### config.mk
export PLATFORM = ihp-sg13g2
export DESIGN_NAME = stopwatch_ctrl
export DESIGN_NICKNAME = d
export VERILOG_FILES = /design/src/rtl/stopwatch_ctrl.sv
export SDC_FILE = /design/constraint.sdc
export NUM_CORES = 1
export LEC_CHECK = 0
export ABC_AREA = 1
export BUFFER_PORTS_ARGS = -buffer_cell sg13g2_buf_2
export CORE_MARGIN = 20
export CORE_UTILIZATION = 45
export CTS_CLUSTER_DIAMETER = 150
export DETAILED_ROUTE_END_ITERATION = 16
export GPL_ROUTABILITY_DRIVEN = 1
export HOLD_SLACK_MARGIN = 0.08
export PLACE_DENSITY = 0.71
export SKIP_LAST_GASP = 1
export SYNTH_ARGS = -nofsm -noshare
export SYNTH_HDL_FRONTEND = slang
export SYNTH_SLANG_ARGS = --single-unit
### constraint.sdc
create_clock -name clk -period 2.6 [get_ports clk]
set_input_delay 0.52 -clock clk [delete_from_list [all_inputs] [get_ports clk]]
set_output_delay 0.52 -clock clk [all_outputs]
set_load 0.02 [all_outputs]
### src/rtl/stopwatch_ctrl.sv
// Run-control sequencer for the 00.00-99.99 stopwatch.
// Five-state FSM drives the counter chain's enable and clear, captures lap
// values and holds them frozen on the display for LAP_HOLD_TICKS ticks.
module stopwatch_ctrl #(
   parameter int unsigned LAP_HOLD_TICKS = 300
) (
   input  logic        clk,
   input  logic        rst_n,
   input  logic        tick,
   input  logic        start_p,
   input  logic        stop_p,
   input  logic        lap_p,
   input  logic        clr_p,
   input  logic        sat,
   input  logic [15:0] live_bcd,
   output logic        run_en,
   output logic        cnt_clr,
   output logic [15:0] disp_bcd,
   output logic        lap_active,
   output logic [3:0]  lap_count,
   output logic [2:0]  state
);

   localparam int unsigned HoldW = $clog2(LAP_HOLD_TICKS + 1);
   localparam logic [HoldW-1:0] HoldLast = HoldW'(LAP_HOLD_TICKS - 1);
   localparam logic [HoldW-1:0] HoldOne  = HoldW'(1);

   typedef enum logic [2:0] {
      StIdle  = 3'd0,
      StRun   = 3'd1,
      StLap   = 3'd2,
      StPause = 3'd3,
      StDone  = 3'd4
   } state_e;

   state_e           state_q;
   logic             run_en_q;
   logic             lap_active_q;
   logic             cnt_clr_q;
   logic [15:0]      lap_reg_q;
   logic [3:0]       lap_count_q;
   logic [HoldW-1:0] hold_q;

   // State transitions with registered outputs; each branch picks the single
   // highest-priority input that is meaningful in the current state.
   always_ff @(posedge clk or negedge rst_n) begin
      if (!rst_n) begin
         state_q      <= StIdle;
         run_en_q     <= 1'b0;
         lap_active_q <= 1'b0;
         cnt_clr_q    <= 1'b0;
         lap_reg_q    <= '0;
         lap_count_q  <= '0;
         hold_q       <= '0;
      end else begin
         cnt_clr_q <= 1'b0;
         case (state_q)
            StIdle: begin
               if (clr_p) begin
                  cnt_clr_q   <= 1'b1;
                  lap_count_q <= '0;
               end else if (start_p) begin
                  state_q  <= StRun;
                  run_en_q <= 1'b1;
               end
            end
            StRun: begin
               if (sat) begin
                  state_q  <= StDone;
                  run_en_q <= 1'b0;
               end else if (stop_p) begin
                  state_q  <= StPause;
                  run_en_q <= 1'b0;
               end else if (lap_p) begin
                  state_q      <= StLap;
                  lap_active_q <= 1'b1;
                  lap_reg_q    <= live_bcd;
                  hold_q       <= '0;
                  if (lap_count_q != 4'd15) lap_count_q <= lap_count_q + 4'd1;
               end
            end
            StLap: begin
               if (sat) begin
                  state_q      <= StDone;
                  run_en_q     <= 1'b0;
                  lap_active_q <= 1'b0;
                  hold_q       <= '0;
               end else if (stop_p) begin
                  state_q      <= StPause;
                  run_en_q     <= 1'b0;
                  lap_active_q <= 1'b0;
                  hold_q       <= '0;
               end else if (lap_p) begin
                  // Re-latch restarts the freeze even if a tick lands this cycle
                  lap_reg_q <= live_bcd;
                  hold_q    <= '0;
                  if (lap_count_q != 4'd15) lap_count_q <= lap_count_q + 4'd1;
               end else if (tick) begin
                  if (hold_q == HoldLast) begin
                     state_q      <= StRun;
                     lap_active_q <= 1'b0;
                     hold_q       <= '0;
                  end else begin
                     hold_q <= hold_q + HoldOne;
                  end
               end
            end
            StPause: begin
               if (clr_p) begin
                  state_q     <= StIdle;
                  cnt_clr_q   <= 1'b1;
                  lap_count_q <= '0;
               end else if (start_p) begin
                  state_q  <= StRun;
                  run_en_q <= 1'b1;
               end
            end
            StDone: begin
               if (clr_p) begin
                  state_q     <= StIdle;
                  cnt_clr_q   <= 1'b1;
                  lap_count_q <= '0;
               end
            end
            default: begin
               // Unused encodings recover to a quiet idle
               state_q      <= StIdle;
               run_en_q     <= 1'b0;
               lap_active_q <= 1'b0;
               hold_q       <= '0;
            end
         endcase
      end
   end

   // Display mux: frozen lap value while in LAP, live digits otherwise
   always_comb begin
      disp_bcd = lap_active_q ? lap_reg_q : live_bcd;
   end

   assign run_en     = run_en_q;
   assign cnt_clr    = cnt_clr_q;
   assign lap_active = lap_active_q;
   assign lap_count  = lap_count_q;
   assign state      = state_q;

endmodule

; Word-level counts from Yosys, hierarchy flattened
; Cells that the tools add are included.
; Widths: inputs -> output; s select.
[op_classes]
mux = 45
add_sub_neg = 2
n_eq_ne = 24
n_reduce_logical = 11
n_bitwise = 4
[ops]
columns = operator, n
row1 = $mux 9, 8
row2 = $mux 3, 12
row3 = $pmux 9 s3, 1
row4 = $mux 4, 5
row5 = $ne 4x4->1 const B, 5
row6 = $mux 16, 1
row7 = $ne 2x2->1 const B, 8
row8 = $pmux 3 s5, 1
row9 = $mux 1, 14
row10 = $reduce_and 6->1, 2
row11 = $add 9x1->9 const B, 1
row12 = $eq 9x9->1 const B, 1
row13 = $ne 2x1->1 const B, 4
row14 = $pmux 4 s2, 1
row15 = $reduce_and 4->1, 2
row16 = $reduce_and 7->1, 1
row17 = $eq 3x2->1 const B, 2
row18 = $pmux 1 s3, 2
row19 = $ne 5x5->1 const B, 1
row20 = $reduce_and 5->1, 1
row21 = $add 4x1->4 const B, 1
row22 = $not 1->1, 4
row23 = $reduce_or 2->1, 2
row24 = $eq 3x1->1 const B, 1
row25 = 5 further kinds, 5
[word_totals]
reg_bits = 35
wordCells = 93
in_bits = 24
out_inout_bits = 26

; Longest topological paths before layout
; Gate-level depths: netlist of run 1.
[depth]
depth_word = 7
mapped_depth = 9
ltp_nobuf = 9

; Worst setup path before layout of run 1
; No wires, ideal clock.
[synth_timing]
kind = input-to-output
start = input port live_bcd[0]
end = output port disp_bcd[0]
arrival_time_ns = 0.741
stages = 2
n_path_buf = 0
slack_ns = 1.339
required_ns = 2.080
cell_sequence = inv_1 > o21ai_1
[synth_between]
elab_chain_len = 1
[synth_rtl]
columns = item, line
row1 = from (decl), 15  ; input logic [15:0] live_bcd,
row2 = $mux 16, 138  ; disp_bcd = lap_active_q ? lap_reg_q : live_bcd;
row3 = to (decl), 18  ; output logic [15:0] disp_bcd,
; Every way passes these cells.

; Worst setup path after layout of run 1
[layout_timing]
start = register lap_active_q (netlist: lap_active)
end = output port disp_bcd[12]
[layout_between]
elab_chain_len = 1
[layout_rtl]
columns = item, line
row1 = from (decl), 38  ; logic lap_active_q;
row2 = from (signal assigned), 50  ; lap_active_q <= 1'b0;
row3 = from (signal assigned), 76  ; lap_active_q <= 1'b1;
row4 = from (signal assigned), 86  ; lap_active_q <= 1'b0;
row5 = $mux 16, 138
; Every way passes these cells.

==> out/results.env, run 1 <==
RUN_STATUS='complete, no violations'
R2R-END='lap_reg_q[12]'
CLKTRANSATPATHREGS_NS=0.04
NUMBER_OF_MAX_FANOUT_VIOLATIONS_IN_THE_FINAL_REPORT=0
SYNTH.YOSYS.WARNINGS=1
RANKING_OF_SYNTHESIZED_CELLS_BY_AREA='dfrbpq_1 (48%), nand2_1 (14%), o21ai_1 (10%)'
FINALHOLDVIOLATIONS=0
FLOW.AREA_GROWTH_FROM_SYNTHESIS_PCT=17.83
YS.FLOP_TYPE='dfrbpq_1'
TOTALNEGATIVESETUPSLACK_NS=0
POSTSYNTHAREAPERCELL_UM2=13.45
GP_ROUTABILITY_CONGESTION=0.5129
REPORT.FINAL.SLEW_VIOL_COUNT=0
GRT_START_MAX_NET_PINS=9
FINCLKSKEW_NS=0.005205
RSZ_0062_RAISED_AFTER_GLOBAL_ROUTING='no'
PLACEMENT.CELL_AREA_UM2=4026
IO_BUFFERS=49
HPWLAFTERDP_UM=5276
DETAIL_ROUTE.FIRST_PASS.ITERATIONS=4
YOSYS.CELL_COUNT.TOP_TYPE='nand2_1'
DIODES=0
DIEHEIGHT_UM=128.8
CRITPATHCAPTURETYPE='output port'
SYNTHCELLS=264
SETUP.REG_TO_REG.WORST_SLACK_NS=1.31
DIE_W_UM=128.8
POWER-PER-CELL-AREA_nW_PER_UM2=419.3
ANTENNA_FOUND_INITIAL=0
POST_CTS_SETUP_BUFFER_COUNT=0
TIMING.FINAL.CRIT_PERIOD_NS=1.651
ARRIVAL_TIME_REPORTED_FOR_THE_CRITICAL_PATH_ENDPOINT_NS=1.13
SYNTH_SEQ_CELLS=35
FINAL_UTIL_PCT=56.97
HOLD_PATH_END='lap_reg_q[9]'
SYNTH_TOP_AREA_CELL='dfrbpq_1'
FINAL_NET_COUNT=355
HOLDCRITPATHCLASS='reg2reg'
FMAX_GHz=0.6056
CTS-HOLD-FIX-BUFFERS=0
HOLDPATHSTAGES=2
CTSHTREEMAXLEVEL=3
SYNTH.CELL_AREA_UM2=3551
DETAIL_ROUTE.VIAS_PER_CELL=5.443
FP-ROW-COUNT=22
MOST_NUMEROUS_CELL_TYPES_IN_THE_SYNTHESIZED_NETLIST='nand2_1 (67), inv_1 (41), o21ai_1 (40)'
CRITICAL_PATH_PEAK_FANOUT=8
DRT-INITIAL-DRC-COUNT=58
TRITONCTS='done'
GRT_FIRST_PASS_WIRELENGTH_UM=10510
CP-START-KIND='flop'
YS_SEQ_AREA_SHARE_PCT=48.29
CRITICAL_PATH_CLASS='reg2out'
NUMPLACEDINSTANCES=320
GRT_USE_TOTAL_PCT=5.613
FINAL.FILL_COUNT=441
TAP_CELLS=0
VDD_IR_DROP_MAX_uV=3568
HOLD_PATH_STARTPOINT='lap_reg_q[9]'
WORSTREGTOREGCELLS=8
ROUTED-VIA-COUNT=1818
FIRST_GLOBAL_VIAS=1896
MIN_PERIOD_OVER_PERIOD_PCT=63.51
CTS_REPAIR_RESIZE_COUNT=0
POST-SYNTH-TOP-AREA-FRACTION_PCT=48.29
CLOCK_PATH_BUFFERS=2
NUMCTSBUFFERS=9
RELSLEWSLACK_PCT=90.70
RESIDUAL_DRC_COUNT=0
CLKLATENCYLATEPIN_NS=0.22
POSTLAYOUTCELLAREA_UM2=4184
CORE_AREA_UM2=7345
STATIC-LEAKAGE-POWER_nW=211.7
CLOCK_TREE.ROOT_CELL='buf_4'
STARTING_DENSITY_OF_THE_CORE_PCT=48.34
WIRELENGTH_UM=6494
FINAL_SETUP_VIO_COUNT=0
FINAL_LAYOUT_SIZE_SUFFIX_GT1_SHARE_PCT=22.16
ANTENNA_LEFT=0
YS_TYPES=22
MAPPEDNETLISTNETS=288
MAX_CAP_VIOL_COUNT=0
OVERFLOW=0
DIEAREA_UM2=16600
CP.REQUIRED_NS=2.08
INSTANCES_NO_FILL=334
WORST_PIN_SLEW_NS=0.2333
ROUTED_WL_PER_CELL_UM=19.44
CTS.SINK_COUNT=35
WORSTREG2REGSTART='state[0]'
TOP_LEVEL_PORT_COUNT=50
## registers in the layout, indices dropped and copies added (netlist names)
signal	count
lap_count	4
lap_active	1
cnt_clr	1
lap_reg_q	16
state	3
run_en	1
hold_q	9
## worst max-delay path: stages, from the launching register on
cell and delay [ns]:
dfrbpq_1 0.21, buf_1 0.15, buf_1 0.14, buf_1 0.17, nand2_1 0.08, o21ai_1 0.05
buf_2 0.12
## power by group
part | internal, mW | total (mW) | switching, mW
sequential | 0.975 | 1.05 | 0.0706
combinational | 0.169 | 0.450 | 0.281
clock | 0.132 | 0.258 | 0.126
## placed cells by master, fill, tap and decap left out
cell type  synthesis  routed
inv_1             41      46
buf_2              2      49
nor3_2             1       1
nand2b_1           4       4
nor3_1             3       3
inv_2              2       2
nand2_2            5       5
a21oi_1           17      17
xnor2_1            3       3
nor2_1            20      20
nor2_2             4       4
nand2_1           67      67
dfrbpq_1          35      35
buf_1              5      15
o21ai_1           40      40
buf_4              0       9
nand2b_2           1       1
nand3_1            7       7
nand4_1            2       2
and2_1             1       1
nor2b_2            1       1
a21oi_2            2       2
## routing by layer
metal	track usage (%)	wire, um	up-vias
Metal3	9.934	3250	20
Metal5	0	0	-
Metal1	-	-	997
Metal2	12.82	3168	801
Metal4	0	76	0
## per-stage QoR
stage | total power, mW | setup WS (ns) | hold slack, ns
6_report | 1.754 | 0.9489 | 0.2912
2_1_floorplan | 1.354 | 1.339 | 0.2680
3_5_place_dp | 1.509 | 1.003 | 0.2821
4_1_cts | 1.768 | 0.9187 | 0.2936
5_1_grt | 1.852 | 0.7917 | 0.3137
3_3_place_gp | 1.499 | 1.027 | 0.2727
## cells by family (layout without fill, tap and decap cells)
| kind of cell | count (synthesis) | after routing | synth area share [%] |
|---|---|---|---|
| compound gates | 59 | 59 | 15.38 |
| xor+xnor | 3 | 3 | 1.226 |
| buf+inv | 51 | 121 | 8.891 |
| flops | 35 | 35 | 48.29 |
| simple gates | 116 | 116 | 26.21 |
## area by class of cell
cell class                      instances  area (um^2)  share of cell area [%]
Clock buffer                            9        130.6                   3.122
Multi-Input combinational cell        178         1520                   36.34
Timing Repair Buffer                   64        553.4                   13.23
Inverter                               43        237.7                   5.681
Clock inverter                          5        27.22                  0.6505
Sequential cell                        35         1715                   40.98
## worst max-delay path by stage
stage,start,end,slack (ns),cells after the start
2_1_floorplan,live_bcd[0],disp_bcd[0],1.34,2
3_3_place_gp,sat,lap_reg_q[12],1.03,8
3_5_place_dp,sat,hold_q[5],1.00,10
4_1_cts,lap_active,disp_bcd[13],0.92,6
5_1_grt,lap_active,disp_bcd[11],0.79,6
6_report,lap_active,disp_bcd[12],0.95,6
(Power assumes the default switching activity.)
==> inputs of run 2 (changes only) <==
- ABC_AREA: 1 -> 0
- clock period: 2.6 -> 1.7 ns (I/O delays scaled with it)
==> out/results.env, run 2 <==
RANKING_OF_SYNTHESIZED_CELLS_BY_AREA='dfrbpq_1 (48%), mux2_1 (17%), o21ai_1 (4.3%)'  # was dfrbpq_1 (48%), nand2_1 (14%), o21ai_1 (10%)
ARRIVAL_TIME_REPORTED_FOR_THE_CRITICAL_PATH_ENDPOINT_NS=1.05  # was 1.13 ns
CP.REQUIRED_NS=1.36  # was 2.08 ns
HPWLAFTERDP_UM=5218  # was 5276 um
STARTING_DENSITY_OF_THE_CORE_PCT=48.61  # was 48.34%
SYNTHCELLS=194  # was 264
CTSHTREEMAXLEVEL=3  # unchanged
YS_TYPES=35  # was 22
DIEHEIGHT_UM=129.6  # was 128.8 um
MAX_CAP_VIOL_COUNT=0  # unchanged
NUMCTSBUFFERS=9  # unchanged
FIRST_GLOBAL_VIAS=1659  # was 1896
GRT_FIRST_PASS_WIRELENGTH_UM=10170  # was 10510 um
WORSTREGTOREGCELLS=4  # was 8
NUMPLACEDINSTANCES=248  # was 320
TOP_LEVEL_PORT_COUNT=50  # unchanged
POSTSYNTHAREAPERCELL_UM2=18.60  # was 13.45 um^2
LAYOUT_COMMON_CELLS='buf_2 (50), dfrbpq_1 (35), mux2_1 (33)'  # was nand2_1 (67), buf_2 (49), inv_1 (46)
IO_BUFFERS=49  # unchanged
TRITONCTS='done'  # unchanged
CTS.SINK_COUNT=35  # unchanged
CRITPATHCAPTURETYPE='output port'  # unchanged
RELSLEWSLACK_PCT=90.77  # was 90.70%
FMAX_GHz=0.7178
MOST_NUMEROUS_CELL_TYPES_IN_THE_SYNTHESIZED_NETLIST='dfrbpq_1 (35), mux2_1 (33), o21ai_1 (17)'  # was nand2_1 (67), inv_1 (41), o21ai_1 (40)
DETAIL_ROUTE.FIRST_PASS.ITERATIONS=4  # unchanged
WIRELENGTH_UM=6496  # was 6494 um
SETUP.REG_TO_REG.WORST_SLACK_NS=0.41  # was 1.31 ns
SYNTH_TOP_AREA_CELL='dfrbpq_1'  # unchanged
STARTPOINT='lap_active'  # unchanged
YS.FLOP_TYPE='dfrbpq_1'  # unchanged
ANTENNA_FOUND_INITIAL=0  # unchanged
DIEAREA_UM2=16780  # was 16600 um^2
FINCLKSKEW_NS=0.004044  # was 0.005205 ns
TAP_CELLS=0  # unchanged
TIMING.FINAL.CRIT_PERIOD_NS=1.393
CORE_AREA_UM2=7425  # was 7345 um^2
MOST_COMMON_LIBRARY_CELL_IN_THE_LAYOUT_IGNORING_FILL_AND_TAPS='buf_2'  # was nand2_1
YOSYS.CELL_COUNT.TOP_TYPE='dfrbpq_1'  # was nand2_1
ROUTED-VIA-COUNT=1572  # was 1818
CRITICAL_PATH_CLASS='reg2out'  # unchanged
CLKLATENCYLATEPIN_NS=0.22  # about the same
NUMBER_OF_MAX_FANOUT_VIOLATIONS_IN_THE_FINAL_REPORT=0  # unchanged
VDD_IR_DROP_MAX_uV=6260  # was 3568 uV
MAPPEDNETLISTNETS=218  # was 288
SYNTH.YOSYS.WARNINGS=1  # unchanged
FIN_TOTAL_PWR_mW=3.147  # was 1.754 mW
DRT-INITIAL-DRC-COUNT=123  # was 58
LARGEST_REGISTER_FF_COUNT=16  # unchanged
DIODES=0  # unchanged
YS_SEQ_AREA_SHARE_PCT=47.51  # was 48.29%
R2R-END='lap_reg_q[2]'  # was lap_reg_q[12]
DETAIL_ROUTE.VIAS_PER_CELL=6.000  # was 5.443
HOLDCRITPATHCLASS='reg2reg'  # unchanged
FLOW.AREA_GROWTH_FROM_SYNTHESIS_PCT=15.59  # was 17.83%
WORST_PIN_SLEW_NS=0.2314  # was 0.2333 ns
RSZ_0062_RAISED_AFTER_GLOBAL_ROUTING='no'  # unchanged
CTS_REPAIR_RESIZE_COUNT=0  # unchanged
ROUTE.TOP_LAYER_USED='Metal4'  # unchanged
GRT_USE_TOTAL_PCT=5.623  # was 5.613%
WORSTREG2REGSTART='state[2]'  # was state[0]
CRITICAL_PATH_PEAK_FANOUT=8  # unchanged
ANTENNA_LEFT=0  # unchanged
FINAL_NET_COUNT=283  # was 355
REPORT.FINAL.SLEW_VIOL_COUNT=0  # unchanged
SYNTH.CELL_AREA_UM2=3609  # was 3551 um^2
GP_ROUTABILITY_CONGESTION=0.4983  # was 0.5129
CLKTRANSATPATHREGS_NS=0.04  # about the same
OVERFLOW=0  # unchanged
MIN_PERIOD_OVER_PERIOD_PCT=81.95
SYNTH_SEQ_CELLS=35  # unchanged
POST_CTS_SETUP_BUFFER_COUNT=0  # unchanged
METAL3ROUTEDLENGTH_UM=2626  # was 3250 um
TOTALNEGATIVESETUPSLACK_NS=0  # unchanged
CP-START-KIND='flop'  # unchanged
GRT_START_MAX_NET_PINS=9  # unchanged
POWER-PER-CELL-AREA_nW_PER_UM2=754.5  # was 419.3 nW/um^2
CTS-HOLD-FIX-BUFFERS=0  # unchanged
FP-ROW-COUNT=22  # unchanged
FINAL.FILL_COUNT=438  # was 441
STATIC-LEAKAGE-POWER_nW=218.8  # was 211.7 nW
POST-SYNTH-TOP-AREA-FRACTION_PCT=47.51  # was 48.29%
DR_WL_METAL4_UM=107  # was 76 um
ROUTED_WL_PER_CELL_UM=24.79  # was 19.44 um
TOP_REGISTER='lap_reg_q'  # unchanged
INSTANCES_NO_FILL=262  # was 334
CLOCK_TREE.ROOT_CELL='buf_4'  # unchanged
WORSTSETUPENDPOINT='disp_bcd[7]'  # was disp_bcd[12]
FINALHOLDVIOLATIONS=0  # unchanged
DIE_W_UM=129.6  # was 128.8 um
RESIDUAL_DRC_COUNT=0  # unchanged
RUN_STATUS='complete, no violations'  # unchanged
HOLD_PATH_STARTPOINT='lap_count[3]'  # was lap_reg_q[9]
CLOCK_PATH_BUFFERS=2  # unchanged
FINAL_SETUP_VIO_COUNT=0  # unchanged
DETAIL_ROUTE.WIRELENGTH.METAL2_UM=3762  # was 3168 um
FINAL_LAYOUT_SIZE_SUFFIX_GT1_SHARE_PCT=26.72  # was 22.16%
==> run 2: changes by cell type in the layout (fill, tap and decap cells not counted), sizes merged, moves of 3 or more <==
cell	change
or4	+6
or2	+6
mux2	+33
a21oi	-4
inv	-37
nand2	-63
nor2b	+3
o21ai	-23
nand3	-3
nand3b	+4
nor4	+4
nor2	-7
==> run 2: critical path: stages, from the launching register on <==
cell      delay [ns]
dfrbpq_1        0.27
buf_1           0.25
mux2_1          0.22
buf_2           0.11
==> run 2: report_power, final <==
group	total [mW]	switching [mW]	internal (mW)
registers	1.64	0.138	1.50
clock network	0.391	0.188	0.202
logic	1.12	0.570	0.546
total	3.15	0.896	2.25
==> run 2: logic make-up after synthesis <==
| logic type | count (synthesis) | synth area share, % |
|---|---|---|
| AO/OA/AOI/OAI | 36 | 9.802 |
| XOR/XNOR | 5 | 2.011 |
| buffers and inverters | 15 | 4.877 |
| flip-flops | 35 | 47.51 |
| multiplexers | 33 | 16.59 |
| AND/OR/NAND/NOR | 70 | 19.21 |
==> run 2: stage by stage <==
stage               area, um^2  utilization [%]  setup WS (ns)  hold WS, ns
detailed placement        4013            54.06         0.2552       0.2932
finish                    4171            56.18         0.3068       0.3038
floorplan                 3609                -         0.4661       0.2925
global route              4171            56.18         0.2200       0.3000
CTS                       4171            56.18         0.2854       0.3036
global placement          4013            54.06         0.3004       0.2982
==> run 2: layout make-up <==
class / instances / area (um^2) / area share, %
multi-input combinational: 144 / 1718 / 41.19
sequential: 35 / 1715 / 41.10
timing repair buffer: 63 / 547.9 / 13.14
clock buffer: 9 / 130.6 / 3.132
inverter: 6 / 32.66 / 0.7829
clock inverter: 5 / 27.22 / 0.6525
==> run 2: how the worst min path moves through the flow <==
stage,to,cells after the start,slack [ns]
after floorplan,hold_q[7],2,0.29
after global placement,lap_count[3],2,0.30
after detailed placement,lap_count[3],2,0.29
after CTS,lap_count[3],2,0.30
after global routing,lap_reg_q[15],2,0.30
final,lap_count[3],2,0.30
==> run 2: per-layer routing <==
layer | vias to the layer above | track usage [%]
Metal3 | 22 | 8.119
Metal2 | 700 | 15.28
Metal5 | - | 0
Metal1 | 850 | -
Metal4 | 0 | 0
==> inputs of run 3 (changes only) <==
- clock period: 1.7 -> 1.4 ns (I/O delays scaled with it)
==> out/results.env, run 3 (synthesized netlist as in run 2, its figures left out) <==
GP_ROUTABILITY_CONGESTION=0.5012  # was 0.4983
CLOCK_PATH_BUFFERS=2  # unchanged
CTS-HOLD-FIX-BUFFERS=0  # unchanged
WORST_PIN_SLEW_NS=0.2280  # was 0.2314 ns
CRIT_PATH_TOP_DELAY_CELL='dfrbpq_1'  # unchanged
DIODES=0  # unchanged
GRT_FIRST_PASS_WIRELENGTH_UM=10050  # was 10170 um
GRT_START_MAX_NET_PINS=9  # unchanged
CRITICAL_PATH_CLASS='reg2out'  # unchanged
ARRIVAL_TIME_REPORTED_FOR_THE_CRITICAL_PATH_ENDPOINT_NS=1.01  # was 1.05 ns
FINAL_SETUP_VIO_COUNT=0  # unchanged
ROUTED_WL_PER_CELL_UM=24.52  # was 24.79 um
PATH_CELLS='buf_2 -> mux2_1 -> buf_2'  # was buf_1 -> mux2_1 -> buf_2
RESIDUAL_DRC_COUNT=0  # unchanged
CP.REQUIRED_NS=1.12  # was 1.36 ns
RUN_STATUS='complete, no violations'  # unchanged
HPWLAFTERDP_UM=5084  # was 5218 um
TOP_REGISTER='lap_reg_q'  # unchanged
NUMPLACEDINSTANCES=249  # was 248
WORST_HOLD_SLACK_NS=0.2544  # was 0.3038 ns
FMAX_GHz=0.7770
FLOW.AREA_GROWTH_FROM_SYNTHESIS_PCT=16.39  # was 15.59%
VDD_IR_DROP_MAX_uV=6676  # was 6260 uV
MOST_COMMON_LIBRARY_CELL_IN_THE_LAYOUT_IGNORING_FILL_AND_TAPS='buf_2'  # unchanged
CTS_REPAIR_RESIZE_COUNT=0  # unchanged
DIE_W_UM=129.6  # unchanged
DRT-INITIAL-DRC-COUNT=93  # was 123
TRITONCTS='done'  # unchanged
TOP_LEVEL_PORT_COUNT=50  # unchanged
CLKLATENCYLATEPIN_NS=0.23  # was 0.22 ns
NUMCTSBUFFERS=9  # unchanged
MIN_PERIOD_OVER_PERIOD_PCT=91.93
FINAL_UTIL_PCT=56.57  # was 56.18%
OVERFLOW=0  # unchanged
PLACEMENT.CELL_AREA_UM2=4041  # was 4013 um^2
POSTLAYOUTCELLAREA_UM2=4200  # was 4171 um^2
FINAL_NET_COUNT=284  # was 283
LARGEST_REGISTER_FF_COUNT=16  # unchanged
CLKTRANSATPATHREGS_NS=0.04  # about the same
STARTING_DENSITY_OF_THE_CORE_PCT=48.61  # unchanged
CRITICAL_PATH_PEAK_FANOUT=8  # unchanged
DIEHEIGHT_UM=129.6  # unchanged
CLOCK_TREE.ROOT_CELL='buf_4'  # unchanged
FINALHOLDVIOLATIONS=0  # unchanged
CRITPATHCAPTURETYPE='output port'  # unchanged
GRT_USE_TOTAL_PCT=5.511  # was 5.623%
TOTALNEGATIVESETUPSLACK_NS=0  # unchanged
DETAIL_ROUTE.FIRST_PASS.ITERATIONS=4  # unchanged
IO_BUFFERS=49  # unchanged
FP-ROW-COUNT=22  # unchanged
DIEAREA_UM2=16780  # unchanged
NUMBER_OF_MAX_FANOUT_VIOLATIONS_IN_THE_FINAL_REPORT=0  # unchanged
STATIC-LEAKAGE-POWER_nW=225.3  # was 218.8 nW
CORE_AREA_UM2=7425  # unchanged
ANTENNA_LEFT=0  # unchanged
CPLARGESTDELAYFAMILY='flip-flops'  # was buffers and inverters
LAYOUT_COMMON_CELLS='buf_2 (53), dfrbpq_1 (35), mux2_1 (33)'  # was buf_2 (50), dfrbpq_1 (35), mux2_1 (33)
RSZ_0062_RAISED_AFTER_GLOBAL_ROUTING='no'  # unchanged
WIRELENGTH_UM=6450  # was 6496 um
HOLDCRITPATHCLASS='in2reg'  # was reg2reg
FINAL.FILL_COUNT=405  # was 438
ANTENNA_FOUND_INITIAL=0  # unchanged
CTS.SINK_COUNT=35  # unchanged
CP-START-KIND='flop'  # unchanged
POWER-PER-CELL-AREA_nW_PER_UM2=911.3  # was 754.5 nW/um^2
FIRST_GLOBAL_VIAS=1650  # was 1659
TAP_CELLS=0  # unchanged
CTSHTREEMAXLEVEL=3  # unchanged
RELSLEWSLACK_PCT=90.91  # was 90.77%
ROUTED-VIA-COUNT=1575  # was 1572
CRITICAL-PATH-TOP-CELL-BY-COUNT='buf_2'
REPORT.FINAL.SLEW_VIOL_COUNT=0  # unchanged
FINCLKSKEW_NS=0.006429  # was 0.004044 ns
POST_CTS_SETUP_BUFFER_COUNT=0  # unchanged
INSTANCES_NO_FILL=263  # was 262
TIMING.FINAL.CRIT_PERIOD_NS=1.287
LONGEST_INDIVIDUAL_STAGE_DELAY_ON_THE_WORST_PATH_NS=0.31  # was 0.27 ns
FINAL_LAYOUT_SIZE_SUFFIX_GT1_SHARE_PCT=28.14  # was 26.72%
MAX_CAP_VIOL_COUNT=0  # unchanged
CRITPATHBUFINV=2  # unchanged
DETAIL_ROUTE.VIAS_PER_CELL=5.989  # was 6.000
-- run 3: changes by cell type in the layout (fill, tap and decap cells not counted), sizes merged --
| cell | before | now |
|---|---|---|
| buf | 72 | 73 |
-- run 3: layout make-up --
type	count	area (um^2)	share of cell area [%]
Clock buffer	9	130.6	3.110
Clock inverter	5	27.22	0.6479
Inverter	6	32.66	0.7775
Multi-Input combinational cell	144	1718	40.91
Sequential cell	35	1715	40.82
Timing Repair Buffer	64	577.0	13.74
-- run 3: final timing paths --
check / from / slack, ns / to / depth (start not counted)
worst min register to register: lap_reg_q[12] / 0.32 / lap_reg_q[12] / 1
max in group asynchronous: rst_n / 0.80 / lap_reg_q[0] / 2
worst min-delay path: live_bcd[13] / 0.25 / lap_reg_q[13] / 2
worst max register to register: state[2] / 0.25 / lap_reg_q[2] / 4
min in group asynchronous: rst_n / 0.30 / run_en / 1
worst max-delay path: lap_active / 0.11 / disp_bcd[12] / 3
-- run 3: per-layer routing --
metal,vias up,part of all wire [%],global-route usage [%],routed length (um)
Metal1,848,-,-,-
Metal2,711,58,14.59,3715
Metal3,16,41,8.250,2646
Metal4,0,1.4,0,88
Metal5,-,0,0,0
-- run 3: where the power goes --
part           total [mW]  internal (mW)  switching [mW]
Clock               0.476          0.246           0.231
Combinational        1.35          0.672           0.673
Sequential           2.01           1.82           0.182
Total                3.83           2.74            1.09
-- run 3: worst reg2reg max path, delay by kind of cell (launching register included) --
kind / cells / stage delay [ns]
DFF: 1 / 0.24
and+or+nand+nor: 2 / 0.46
muxes: 1 / 0.16
buffers and inverters: 1 / 0.17
-- run 3: metrics by stage --
stage | setup slack, ns | power (mW)
after floorplan | 0.2261 | 2.965
after global placement | 0.1859 | 3.366
after detailed placement | 0.1626 | 3.381
after CTS | 0.01698 | 3.868
after global routing | 0.02507 | 4.017
final | 0.1130 | 3.828
